[src/rtl/shift_tx_pkg.sv]
`default_nettype none
// ============================================================================
// shift_tx_pkg : shared state encoding and sizing helpers for shift_tx
// Rev 1.0
// ============================================================================
package shift_tx_pkg;

    typedef enum logic [1:0] {
        IDLE     = 2'd0,
        SHIFT_LO = 2'd1,
        SHIFT_HI = 2'd2,
        LATCH    = 2'd3
    } state_t;

    // Width of a counter that must hold 0..n-1
    function automatic int cnt_width(input int n);
        return (n <= 1) ? 1 : $clog2(n);
    endfunction

    function automatic int div_width(input int clk_div);
        return $clog2(clk_div + 1);
    endfunction

    // Clock edges from accept to the done pulse
    function automatic int xfer_cycles(input int width, input int clk_div);
        return (2 * width + 1) * clk_div;
    endfunction

endpackage
`default_nettype wire

[src/rtl/shift_tick_gen.sv]
`default_nettype none
// ============================================================================
// shift_tick_gen : CLK_DIV divider, tick on the terminal count, held in clear
// Rev 1.0
// ============================================================================
module shift_tick_gen
    import shift_tx_pkg::*;
#(
    parameter int CLK_DIV = 4
) (
    input  logic clk,
    input  logic reset,
    input  logic clear,
    output logic tick
);

    localparam int            CW   = div_width(CLK_DIV);
    localparam logic [CW-1:0] TERM = CW'(CLK_DIV - 1);

    logic [CW-1:0] cnt;

    always_ff @(posedge clk or posedge reset) begin
        if (reset) begin
            cnt <= '0;
        end else if (clear || tick) begin
            cnt <= '0;
        end else begin
            cnt <= cnt + 1'b1;
        end
    end

    assign tick = !clear && (cnt == TERM);

endmodule
`default_nettype wire

[src/rtl/shift_tx.sv]
`default_nettype none
// ============================================================================
// shift_tx : MSB-first serializer driving a serial-in/parallel-out register
// Rev 1.0
// ============================================================================
module shift_tx
    import shift_tx_pkg::*;
#(
    parameter int WIDTH   = 8,
    parameter int CLK_DIV = 4
) (
    input  logic             clk,
    input  logic             reset,
    input  logic [WIDTH-1:0] in_data,
    input  logic             in_valid,
    output logic             in_ready,
    output logic             sclk,
    output logic             sdata,
    output logic             latch,
    output logic             sr_reset,
    output logic             done
);

    localparam int            BW       = cnt_width(WIDTH);
    localparam logic [BW-1:0] LAST_BIT = BW'(WIDTH - 1);

    state_t           state;
    state_t           next_state;
    logic [WIDTH-1:0] shreg;
    logic [BW-1:0]    bit_cnt;
    logic             tick;
    logic             accept;
    logic             last_bit;

    assign in_ready = (state == IDLE);
    assign accept   = in_valid && in_ready;
    assign last_bit = (bit_cnt == LAST_BIT);
    // The MSB of the shift register is the line itself, so sdata moves only
    // at load and at the shift that accompanies each sclk fall.
    assign sdata    = shreg[WIDTH-1];

    shift_tick_gen #(
        .CLK_DIV(CLK_DIV)
    ) u_tick (
        .clk  (clk),
        .reset(reset),
        .clear(in_ready),
        .tick (tick)
    );

    always_ff @(posedge clk or posedge reset) begin
        if (reset) begin
            state <= IDLE;
        end else begin
            state <= next_state;
        end
    end

    always_comb begin
        next_state = state;
        case (state)
            IDLE:     if (accept) next_state = SHIFT_LO;
            SHIFT_LO: if (tick)   next_state = SHIFT_HI;
            SHIFT_HI: if (tick)   next_state = last_bit ? LATCH : SHIFT_LO;
            LATCH:    if (tick)   next_state = IDLE;
            default:              next_state = IDLE;
        endcase
    end

    always_ff @(posedge clk or posedge reset) begin
        if (reset) begin
            shreg   <= '0;
            bit_cnt <= '0;
            sclk    <= 1'b0;
            latch   <= 1'b0;
            done    <= 1'b0;
        end else begin
            done <= 1'b0;
            case (state)
                IDLE: begin
                    if (accept) begin
                        shreg   <= in_data;
                        bit_cnt <= '0;
                    end
                end
                SHIFT_LO: begin
                    if (tick) sclk <= 1'b1;
                end
                SHIFT_HI: begin
                    if (tick) begin
                        sclk <= 1'b0;
                        if (last_bit) begin
                            latch <= 1'b1;
                        end else begin
                            shreg   <= shreg << 1;
                            bit_cnt <= bit_cnt + 1'b1;
                        end
                    end
                end
                LATCH: begin
                    if (tick) begin
                        latch <= 1'b0;
                        done  <= 1'b1;
                    end
                end
                default: ;
            endcase
        end
    end

    // Downstream reset follows reset asynchronously, releases on the next edge
    always_ff @(posedge clk or posedge reset) begin
        if (reset) begin
            sr_reset <= 1'b1;
        end else begin
            sr_reset <= 1'b0;
        end
    end

endmodule
`default_nettype wire

[config.mk]
export PLATFORM = asap7
export DESIGN_NAME = shift_tx
export DESIGN_NICKNAME = d
export VERILOG_FILES = /design/src/rtl/shift_tx_pkg.sv /design/src/rtl/shift_tick_gen.sv /design/src/rtl/shift_tx.sv
export SDC_FILE = /design/constraint.sdc
export NUM_CORES = 1
export LEC_CHECK = 0
export BUFFER_PORTS_ARGS = -buffer_cell BUFx2_ASAP7_75t_R
export CAP_MARGIN = 20
export CORE_ASPECT_RATIO = 2
export CORE_MARGIN = 1
export CORE_UTILIZATION = 42
export CORNER = TC
export CTS_CLUSTER_DIAMETER = 5
export CTS_CLUSTER_SIZE = 40
export DETAILED_ROUTE_END_ITERATION = 7
export GPL_TIMING_DRIVEN = 0
export SKIP_LAST_GASP = 1
export SYNTH_ARGS = -nofsm -noshare
export SYNTH_HDL_FRONTEND = slang
export SYNTH_SLANG_ARGS = --single-unit
[constraint.sdc]
# times in ps, capacitances in fF
create_clock -name clk -period 410 [get_ports clk]
set_input_delay 20.5 -clock clk [delete_from_list [all_inputs] [get_ports clk]]
set_output_delay 20.5 -clock clk [all_outputs]
set_load 1 [all_outputs]
# == After elaboration in Yosys (flattened, before gate mapping) ==
# Cells that the tools add are included.
# op_classes
eq_ne,11
reduce_logical,12
n_mux,23
addsub,2
# ops
cell,n
$mux W8,3
$pmux W8 S2,1
$mux W3,4
$reduce_and A4 Y1,3
$mux W2,5
$ne A2 B1 Y1 const B,4
$pmux W2 S4,1
$add A3 B1 Y3 const B,2
$mux W1,6
$pmux W3 S2,1
$reduce_bool A2 Y1,3
$eq A2 B2 Y1 const B,2
$ne A2 B2 Y1 const B,2
$pmux W1 S2,2
$eq A3 B2 Y1 const B,1
$eq A3 B3 Y1 const B,1
$reduce_and A3 Y1,1
$eq A2 B1 Y1 const B,1
$logic_and A1 B1 Y1,2
$logic_not A2 Y1,1
$logic_not A1 Y1,1
$logic_or A1 B1 Y1,1
# word_totals
input_bits,11
output_inout_bits,6
word_cells,56
register_bits,20

# == Depth between registers and ports, before layout ==
# Gate-level depths: netlist (run 1).
# logic_depth
word_depth,5
mapped_depth,6
mapped_depth_nobuf,4

# == Cells and area by module ==
# A second synthesis (run 1) with hierarchy kept.
# hier_totals
cells_unflattened,104
hier_area_um2,15.805
# modules_own_cells
mod,area_per_inst_um2,cells_each,n_inst,seq_area_each_um2
shift_tx,13.720,92,1,6.444
shift_tick_gen,2.085,12,1,1.137

# == Least setup slack after synthesis (run 1) ==
# OpenSTA, ideal clock, no wires.
# synth_path
kind,register to register
startpoint,reg bit_cnt[0]
endpoint,reg shreg[0]
period_less_slack_ps,229.8
setup_slack_ps,180.2
t_arrival_ps,209.0
path_stages_with_launch,6
path_buffers,1
t_required_ps,389.2
setup_time_ps,20.8
path_cell_list,DFFASRHQNx1 OR4x1 AND2x4 NAND2x2 BUFx6f AO32x2
# synth_via
elab_chain_len,3
# synth_rtl
element,line_no,source
from (decl),shift_tx.sv:30,logic [BW-1:0] bit_cnt;
from (signal assigned),shift_tx.sv:96,bit_cnt <= bit_cnt + 1'b1;
$eq A3 B3 Y1,shift_tx.sv:37,assign last_bit = (bit_cnt == LAST_BIT);
$ne A2 B2 Y1 (no line),n/a,
$reduce_and A4 Y1 (no line),n/a,
to (signal assigned),shift_tx.sv:82,shreg <= in_data;
to (signal assigned),shift_tx.sv:95,shreg <= shreg << 1;
to (decl),shift_tx.sv:29,logic [WIDTH-1:0] shreg;
# No other way between the ends.
# A chain may end at the register's enable or synchronous reset.

# == Worst setup path after layout (run 1) ==
# Ends and elaborated chain as after synthesis.

==> impl_results.md, run 1 <==
* Status: finished clean
* Die span in y at 10.6 um
* M2 Wirelength at 95 um
* N_diodes at 0
* Antenna-violating nets left at 0
* Syn avg cell area at 0.141 um^2
* WL/cell at 1.36 um
* Relative slew slack at 0.464
* Largest cells by area after synthesis: DFFASRHQNx1 48%, AO21x1 7.8%, INVx1 5.3%
* Share of the yosys chip area belonging to registers at 0.483
* Most frequent cells in the layout: 23 x BUFx2, 20 x DFFASRHQNx1, 20 x TIEHIx1
* Pins over their slew limit at 0
* Clk_skew at 4.43 ps
* Pwr/cell area at roughly 14000 nW/um^2
* Rows at 31
* Reg-to-Reg End: shreg[0]
* Final setup viols at 0
* Reg-to-Reg Start: bit_cnt[0]
* DRT Wirelength at between 200 and 300 um
* Vias in the first global route at about 1100
* Crit path kind: flop to flop
* CP arrival at around 300 ps
* CTS tree: built
* Pre-antenna DRT Iters at 3
* Reg2reg setup slack at around 140 ps
* Hold WS at roughly 8 ps
* Root Driver: BUFx2
* Layout cell share with drive strength beyond 1 at 0.336
* Hold Path End: shreg[2]
* Final Hold Viols at 0
* VDD IR-drop max at 0.00365 V
* M3 WL post-DR at 168 um
* Worst Path Max Fanout at 10
* CTS sink cnt at 20
* Initial Util at 0.440
* Input/output buffers at 16
* Final period util at 0.654
* Largest net degree at the start of global routing at 21
* P_leak at 12.7 nW
* Crit path required time at 441 ps
* Clock Latency Late Sink at 47 ps
* Remaining DRCs at 0
* Initial DRC Count at 9
* Vias at 1104
* Max clock buf depth at 2
* Final TNS setup at 0 ps
* Mapped Cells at 111
* H-Tree Depth at 1
* Grt total ovfl at 0
* Top Ports at 17
* Via density at just over 5
* Horiz. Die Dim at roughly 6.3 um
* RSZ-0062 raised after global routing: no
* Worst min-delay path class: input pin to flop
* Max frequency at 3.73 GHz
* Post-DP HPWL at 223 um
* Synth area leader: DFFASRHQNx1
* Yosys reg bits at 20
* Hold path start: in_data[2]
* Cts hold-fix bufs at 2
* # Post-CTS Setup Buffers at 0
* Slew at the pin closest to its max-slew limit at 172 ps
* Most common cell after layout, fill and taps aside: BUFx2
* CP endpoint kind: flop
* # Max-Cap Violations at 0
* CP startpoint kind: flop
* Placer Congestion at 0.488
* Die area at 67.3 um^2
* Routed M4 length at 14 um
* Distinct cells, synth at 28
* Total GRT Usage at 0.0568
* Reg2Reg Depth at 6
* Top-area cell type share of the netlist area at 0.483
* Minimum clock period at between 200 and 300 ps
* CTS Buf Count at 3
* Hold Path Depth at 3
* Mapped cell area at between 15 and 20 um^2
* Yosys warnings at 1
* CTS resizes at 0
* Final nets at around 160
* Area delta synth->final at 27.7%
* First-pass GRT wire length at 487 um
* Clk slew on worst S/H paths at 35 ps
* CORE AREA at 35.7 um^2
==> synthesized netlist by cell type (all sizes together) <==
cell and instances:
DFFASRHQN 20, INV 20, AO21 16, OA21 8, AND3 6, BUF 5
AND2 4, NAND2 4, NOR2 4, OR4 4, AND5 3, AOI21 3
AND4 2, AO32 2, OA211 2, OAI21 2, AO31 1, OR2 1
OR3 1, TIEHI 1, TIELO 1, XOR2 1
==> power by group <==
| group | switching, mW | internal (mW) | leakage, nW |
|---|---|---|---|
| sequential | 0.0178 | 0.0868 | 3.48 |
| combinational | 0.0741 | 0.0770 | 8.79 |
| clock | 0.0179 | 0.0157 | 0.443 |
| total | 0.110 | 0.180 | 12.7 |
==> through the flow <==
step / utilization / cell area [um^2] / std cells / total power [mW] / setup WS (ps)
after floorplan: - / 16.5 / 130 / 0.234 / 180
final: 0.561 / 20.0 / 214 / 0.289 / 142
after global routing: 0.561 / 20.0 / 214 / 0.301 / 135
after detailed placement: 0.546 / 19.5 / 208 / 0.257 / 165
after CTS: 0.561 / 20.0 / 214 / 0.291 / 144
after global placement: 0.546 / 19.5 / 208 / 0.254 / 167
==> registers in the layout, summed over array words and instances, names as in the netlist <==
signal / flops
latch: 1
done: 1
u_tick.cnt: 3
shreg: 8
sr_reset: 1
bit_cnt: 3
sclk: 1
state: 2
==> cell type report <==
cell class                      count  area [um^2]
Buffer                              5        0.583
Clock buffer                        4        0.394
Fill cell                         218         15.7
Inverter                           20        0.889
Multi-Input combinational cell     64         6.56
Sequential cell                    20         7.58
Tap cell                           62         1.81
Tie cell                           21        0.919
Timing Repair Buffer               18         1.31
==> worst max path at each step <==
stage,from,end,depth (start not counted),slack [ps]
after floorplan,bit_cnt[0],shreg[0],5,180
after global placement,bit_cnt[0],shreg[0],5,167
after detailed placement,bit_cnt[0],shreg[0],5,165
after CTS,bit_cnt[0],shreg[0],6,144
after global routing,bit_cnt[0],shreg[0],6,135
final,bit_cnt[0],shreg[0],6,142
==> critical path: stages (launching register included) <==
cell and delay [ps]:
DFFASRHQNx1 87, OR4x1 50, AND2x4 28, NAND2x2 14, BUFx6f 24, AO32x2 29, BUFx2 18
==> logic make-up after synthesis <==
group	Yosys count	synth area share
compound gates	34	0.227
xor+xnor	1	0.0102
flops	20	0.483
simple gates	29	0.181
buf+inv	25	0.0938
other cells	2	0.00557
==> per-layer routing <==
layer	part of all wire	up-vias	global-route usage
M6	0	0	0
M4	0.048	13	0.0104
M3	0.58	46	0.136
M5	0.045	0	0.0262
M1	-	435	-
M2	0.33	610	0.0998
M7	0	-	0
Power figures use the tool's default switching activity.
==> inputs of run 2 (changes only) <==
--- a/config.mk
+++ b/config.mk
@@ -5,6 +5,7 @@
 export SDC_FILE = /design/constraint.sdc
 export NUM_CORES = 1
 export LEC_CHECK = 0
+export ABC_AREA = 1
 export BUFFER_PORTS_ARGS = -buffer_cell BUFx2_ASAP7_75t_R
 export CAP_MARGIN = 20
 export CORE_ASPECT_RATIO = 2
==> constraint.sdc (replaced) <==
# times in ps, capacitances in fF
create_clock -name clk -period 276 [get_ports clk]
set_input_delay 13.8 -clock clk [delete_from_list [all_inputs] [get_ports clk]]
set_output_delay 13.8 -clock clk [all_outputs]
set_load 1 [all_outputs]
==> impl_results.md, run 2 <==
* H-Tree Depth at 1
* Total GRT Usage at 0.0579
* Largest register FFs at 8
* VDD IR-drop max at 0.00735 V
* Final setup viols at 0
* Mapped cell area at 19.1 um^2
* P_leak at 14.5 nW
* Die area at 78.0 um^2
* Vias in the first global route at about 1300
* CORE AREA at 43.1 um^2
* Antenna-violating nets left at 0
* Rows at 34
* Minimum clock period at 253 ps
* Reg2reg setup slack at 23 ps
* Final nets at 191
* Crit path kind: flop to flop
* Yosys warnings at 1
* CTS resizes at 0
* CTS sink cnt at 20
* Final period util at 0.917
* Fin worst setup slack at 22.9 ps
* CP endpoint kind: flop
* Root Driver: BUFx2
* Slew at the pin closest to its max-slew limit at roughly 180 ps
* Clk slew on worst S/H paths at 33 ps
* Share of the yosys chip area belonging to registers at 0.398
* Synth cell count leaders: 28 x OAI21x1, 21 x INVx1, 20 x DFFASRHQNx1
* RSZ-0062 raised after global routing: no
* Area of the multi-input gates at 9.51 um^2
* Register area at 7.58 um^2
* Die span in y at 11.5 um
* Layout cell share with drive strength beyond 1 at 0.230
* WL/cell at 1.35 um
* Largest net degree at the start of global routing at 21
* Worst Path Max Fanout at 10
* Placer Congestion at slightly above 0.5
* Synth area leader: DFFASRHQNx1
* Pwr/cell area at 19600 nW/um^2
* Top Ports at 17
* Pins over their slew limit at 0
* Top FF cell, synth: DFFASRHQNx1
* Hold WS at 1.11 ps
* Most common cell in the netlist: OAI21x1
* Clk_skew at 3.78 ps
* Remaining DRCs at 0
* Crit path required time at ~310 ps
* Distinct cells, synth at 23
* Syn avg cell area at roughly 0.14 um^2
* Power Total at 0.463 mW
* Max frequency at 3.95 GHz
* Horiz. Die Dim at 6.76 um
* M3 WL post-DR at 194 um
* CTS Buf Count at 3
* Clock Latency Late Sink at 47 ps
* Top flop regs: shreg x8, bit_cnt x3, u_tick.cnt x3
* N_diodes at 0
* Yosys reg bits at 20
* Most frequent cells in the layout: 28 x OAI21x1, 24 x BUFx2, 21 x INVx1
* Routed M4 length at 20 um
* Fillers at 250
* Final Hold Viols at 0
* # Max-Cap Violations at 0
* CP startpoint kind: flop
* Top reg by flops: shreg
* Relative slew slack at 0.438
* Most common cell after layout, fill and taps aside: OAI21x1
* Grt total ovfl at 0
* FFs w/ async S/R, synth at 1.00
* Initial Util at 0.442
* CTS tree: built
* CP arrival at approximately 280 ps
* Worst min-delay path class: input pin to flop
* Via density at 4.97
* Top-area cell type share of the netlist area at 0.398
* First-pass GRT wire length at between 500 and 600 um
* Initial DRC Count at 22
* M2 Wirelength at 108 um
* Final TNS setup at 0 ps
* Status: finished clean
* Vias at 1222
* Max clock buf depth at 2
* DRT Wirelength at about 330 um
* Post-DP HPWL at around 260 um
* Area delta synth->final at 23.9%
* Post-Place Worst Slack at about 23 ps
* Input/output buffers at 16
* Pre-antenna DRT Iters at 2
* Mapped Cells at 135
* Largest cells by area after synthesis: DFFASRHQNx1 40%, OAI21x1 17%, NAND3x1 7.6%
## run 2: changes by cell type in the layout (fill, tap and decap cells not counted), sizes merged, moves of 3 or more
cell	before	now
AO21	16	2
AND5	3	0
INV	20	23
AOI21	3	6
OR4	4	0
NOR2	4	11
OAI21	2	28
NAND3	0	9
NAND2	4	16
OA21	8	0
## run 2: what timing repair did
action / 4_1_cts / 5_1_grt
setup buffers: 0 / 0
endpoints found under the hold margin: 1 / 3
hold buffers: 2 / 3
## run 2: final cells by class
cell class	count	area share
timing repair buffer	21	0.0648
multi-input combinational	85	0.402
inverter	23	0.0457
clock buffer	3	0.00925
buffer	5	0.0345
sequential	20	0.321
tap	68	0.0839
tie	21	0.0389
## run 2: routing by layer
layer  track usage  part of all wire
M5          0.0202             0.027
M6               0                 0
M3           0.138              0.58
M2           0.103              0.33
M7               0                 0
M4          0.0136             0.060
## run 2: worst max-delay path, cell delays in order (launching register included)
cell and delay [ps]:
DFFASRHQNx1 82, BUFx12f 32, AND3x2 27, AOI21x1 52, OAI21x1 25, NAND2x2 17
## run 2: cell families (layout without fill, tap and decap cells)
logic type,Yosys count,in the layout,share of synthesized area
DFF,20,20,0.398
AOI/OAI and AO/OA,37,37,0.225
and+or+nand+nor,48,48,0.274
other,2,21,0.00459
buffers and inverters,28,52,0.0994
## run 2: report_power, final
part / leakage (nW) / internal, mW / switching (mW)
Sequential: 3.31 / 0.122 / 0.0258
Clock: 0.205 / 0.0114 / 0.0253
Combinational: 11.0 / 0.106 / 0.172
## run 2: path summary, 6_finish.rpt
path,start,to,cells past startpoint
worst max-delay path,state[1],bit_cnt[1],5
worst min-delay path,in_data[5],shreg[5],5
worst max register to register,state[1],bit_cnt[1],5
worst min register to register,shreg[7],shreg[7],3
max in group asynchronous,reset,sr_reset,2
min in group asynchronous,reset,done,2
## run 2: metrics by stage
stage,utilization,std cells,cell area [um^2]
5_1_grt,0.548,246,23.6
3_3_place_gp,0.534,238,23.1
3_5_place_dp,0.534,238,23.1
4_1_cts,0.543,243,23.4
2_1_floorplan,-,154,19.9
6_report,0.548,246,23.6
==> inputs of run 3 (changes only) <==
--- a/config.mk
+++ b/config.mk
@@ -8,6 +8,8 @@
 export ABC_AREA = 1
 export BUFFER_PORTS_ARGS = -buffer_cell BUFx2_ASAP7_75t_R
 export CAP_MARGIN = 20
+export CELL_PAD_IN_SITES_DETAIL_PLACEMENT = 1
+export CELL_PAD_IN_SITES_GLOBAL_PLACEMENT = 1
 export CORE_ASPECT_RATIO = 2
 export CORE_MARGIN = 1
 export CORE_UTILIZATION = 42
@@ -16,6 +18,7 @@
 export CTS_CLUSTER_SIZE = 40
 export DETAILED_ROUTE_END_ITERATION = 7
 export GPL_TIMING_DRIVEN = 0
+export PLACE_DENSITY_LB_ADDON = 0.1
 export SKIP_LAST_GASP = 1
 export SYNTH_ARGS = -nofsm -noshare
 export SYNTH_HDL_FRONTEND = slang
==> impl_results.md, run 3 (synthesized netlist as in run 2, its figures left out) <==
* Die area at 78.0 um^2
* Clk slew on worst S/H paths at 36 ps
* Slew at the pin closest to its max-slew limit at 184 ps
* Top flop regs: shreg x8, bit_cnt x3, u_tick.cnt x3
* Reg2Reg Depth at 5
* Vias at 1248
* # Max-Cap Violations at 0
* Max frequency at 3.89 GHz
* Most frequent cells in the layout: 28 x OAI21x1, 28 x BUFx2, 21 x INVx1
* Cts hold-fix bufs at 7
* Remaining DRCs at 0
* Grt total ovfl at 0
* DRT Wirelength at 379 um
* CTS sink cnt at 20
* CP startpoint kind: flop
* Placer Congestion at between 0.5 and 0.6
* Input/output buffers at 16
* Final TNS setup at 0 ps
* P_leak at ~15 nW
* Fin worst setup slack at 18.6 ps
* Post-Place Worst Slack at 22.0 ps
* CTS tree: built
* CTS resizes at 0
* Final Core Density at 0.559
* Status: finished clean
* Initial Util at 0.442
* Worst Path Max Fanout at 10
* Pwr/cell area at between 15000 and 20000 nW/um^2
* Total GRT Usage at 0.0649
* WL/cell at 1.51 um
* Post-DP HPWL at approximately 290 um
* Root Driver: BUFx2
* Vias in the first global route at 1350
* CORE AREA at roughly 43 um^2
* Top Ports at 17
* Max clock buf depth at 2
* Final Hold Viols at 0
* Layout cell share with drive strength beyond 1 at 0.251
* Area delta synth->final at 26.4%
* Crit path kind: flop to flop
* Antenna-violating nets left at 0
* Minimum clock period at 257 ps
* Die span in y at 11.5 um
* Largest register FFs at 8
* Reg-to-Reg Start: state[1]
* Clock Latency Late Sink at 48 ps
* Pre-antenna DRT Iters at 2
* Largest net degree at the start of global routing at 21
* Power Total at 0.480 mW
* # Post-CTS Setup Buffers at 0
* Crit path required time at 307 ps
* CP arrival at 288 ps
* Horiz. Die Dim at 6.76 um
* Rows at 34
* First-pass GRT wire length at about 630 um
* VDD IR-drop max at 0.00466 V
* CTS Buf Count at 3
* H-Tree Depth at 1
* Clk_skew at 4.87 ps
* Reg-to-Reg End: bit_cnt[1]
* Reg2reg setup slack at 19 ps
* RSZ-0062 raised after global routing: no
* Final period util at 0.933
* Via density at slightly below 5
* Initial DRC Count at 9
* Final setup viols at 0
* CP max-delay cell: DFFASRHQNx1
* CP Cell Sequence: BUFx12f > AND3x2 > AOI21x1 > OAI21x1 > NAND2x2
* Worst stage delay on the critical path at approximately 83 ps
* Top reg by flops: shreg
* CP endpoint kind: flop
* Worst min-delay path class: input pin to async pin
* N_diodes at 0
* Final nets at around 200
* Relative slew slack at 0.426
* Pins over their slew limit at 0
[run 3: final cells by class]
class | count | area (um^2)
tie | 21 | 0.919
inverter | 23 | 1.08
buffer | 5 | 0.816
multi-input combinational | 85 | 9.51
timing repair buffer | 25 | 1.82
fill | 316 | 19.0
tap | 68 | 1.98
sequential | 20 | 7.58
clock buffer | 4 | 0.394
[run 3: stage by stage]
stage	cells	cell area [um^2]	hold WS [ps]
floorplan	154	19.9	32.7
global placement	238	23.1	50.9
detailed placement	238	23.1	51.3
CTS	249	24.0	0.00269
global route	251	24.1	9.67
finish	251	24.1	6.32
[run 3: how the worst max path moves through the flow]
stage          slack (ps)         end      from
4_1_cts                19  bit_cnt[1]  state[1]
2_1_floorplan          43  bit_cnt[1]  state[1]
5_1_grt                 9  bit_cnt[1]  state[1]
3_5_place_dp           22  bit_cnt[1]  state[1]
6_report               19  bit_cnt[1]  state[1]
3_3_place_gp           25  bit_cnt[1]  state[1]
[run 3: critical path: cells and delay by family (launching register included)]
family | cells | cell delay, ps
DFF | 1 | 83
AOI/OAI and AO/OA | 2 | 79
and+or+nand+nor | 2 | 43
buffers and inverters | 1 | 32
[run 3: per-layer routing]
metal	track usage	up-vias	routed length, um
M7	0	-	0
M6	0	0	0
M5	0.0207	0	10
M4	0.0147	12	17
M3	0.156	36	230
M2	0.117	698	121
M1	-	502	-
[run 3: report_power, final]
group,internal [mW],total [mW],switching [mW]
clock network,0.0234,0.0504,0.0271
logic,0.107,0.282,0.175
registers,0.121,0.148,0.0264
total,0.252,0.480,0.229
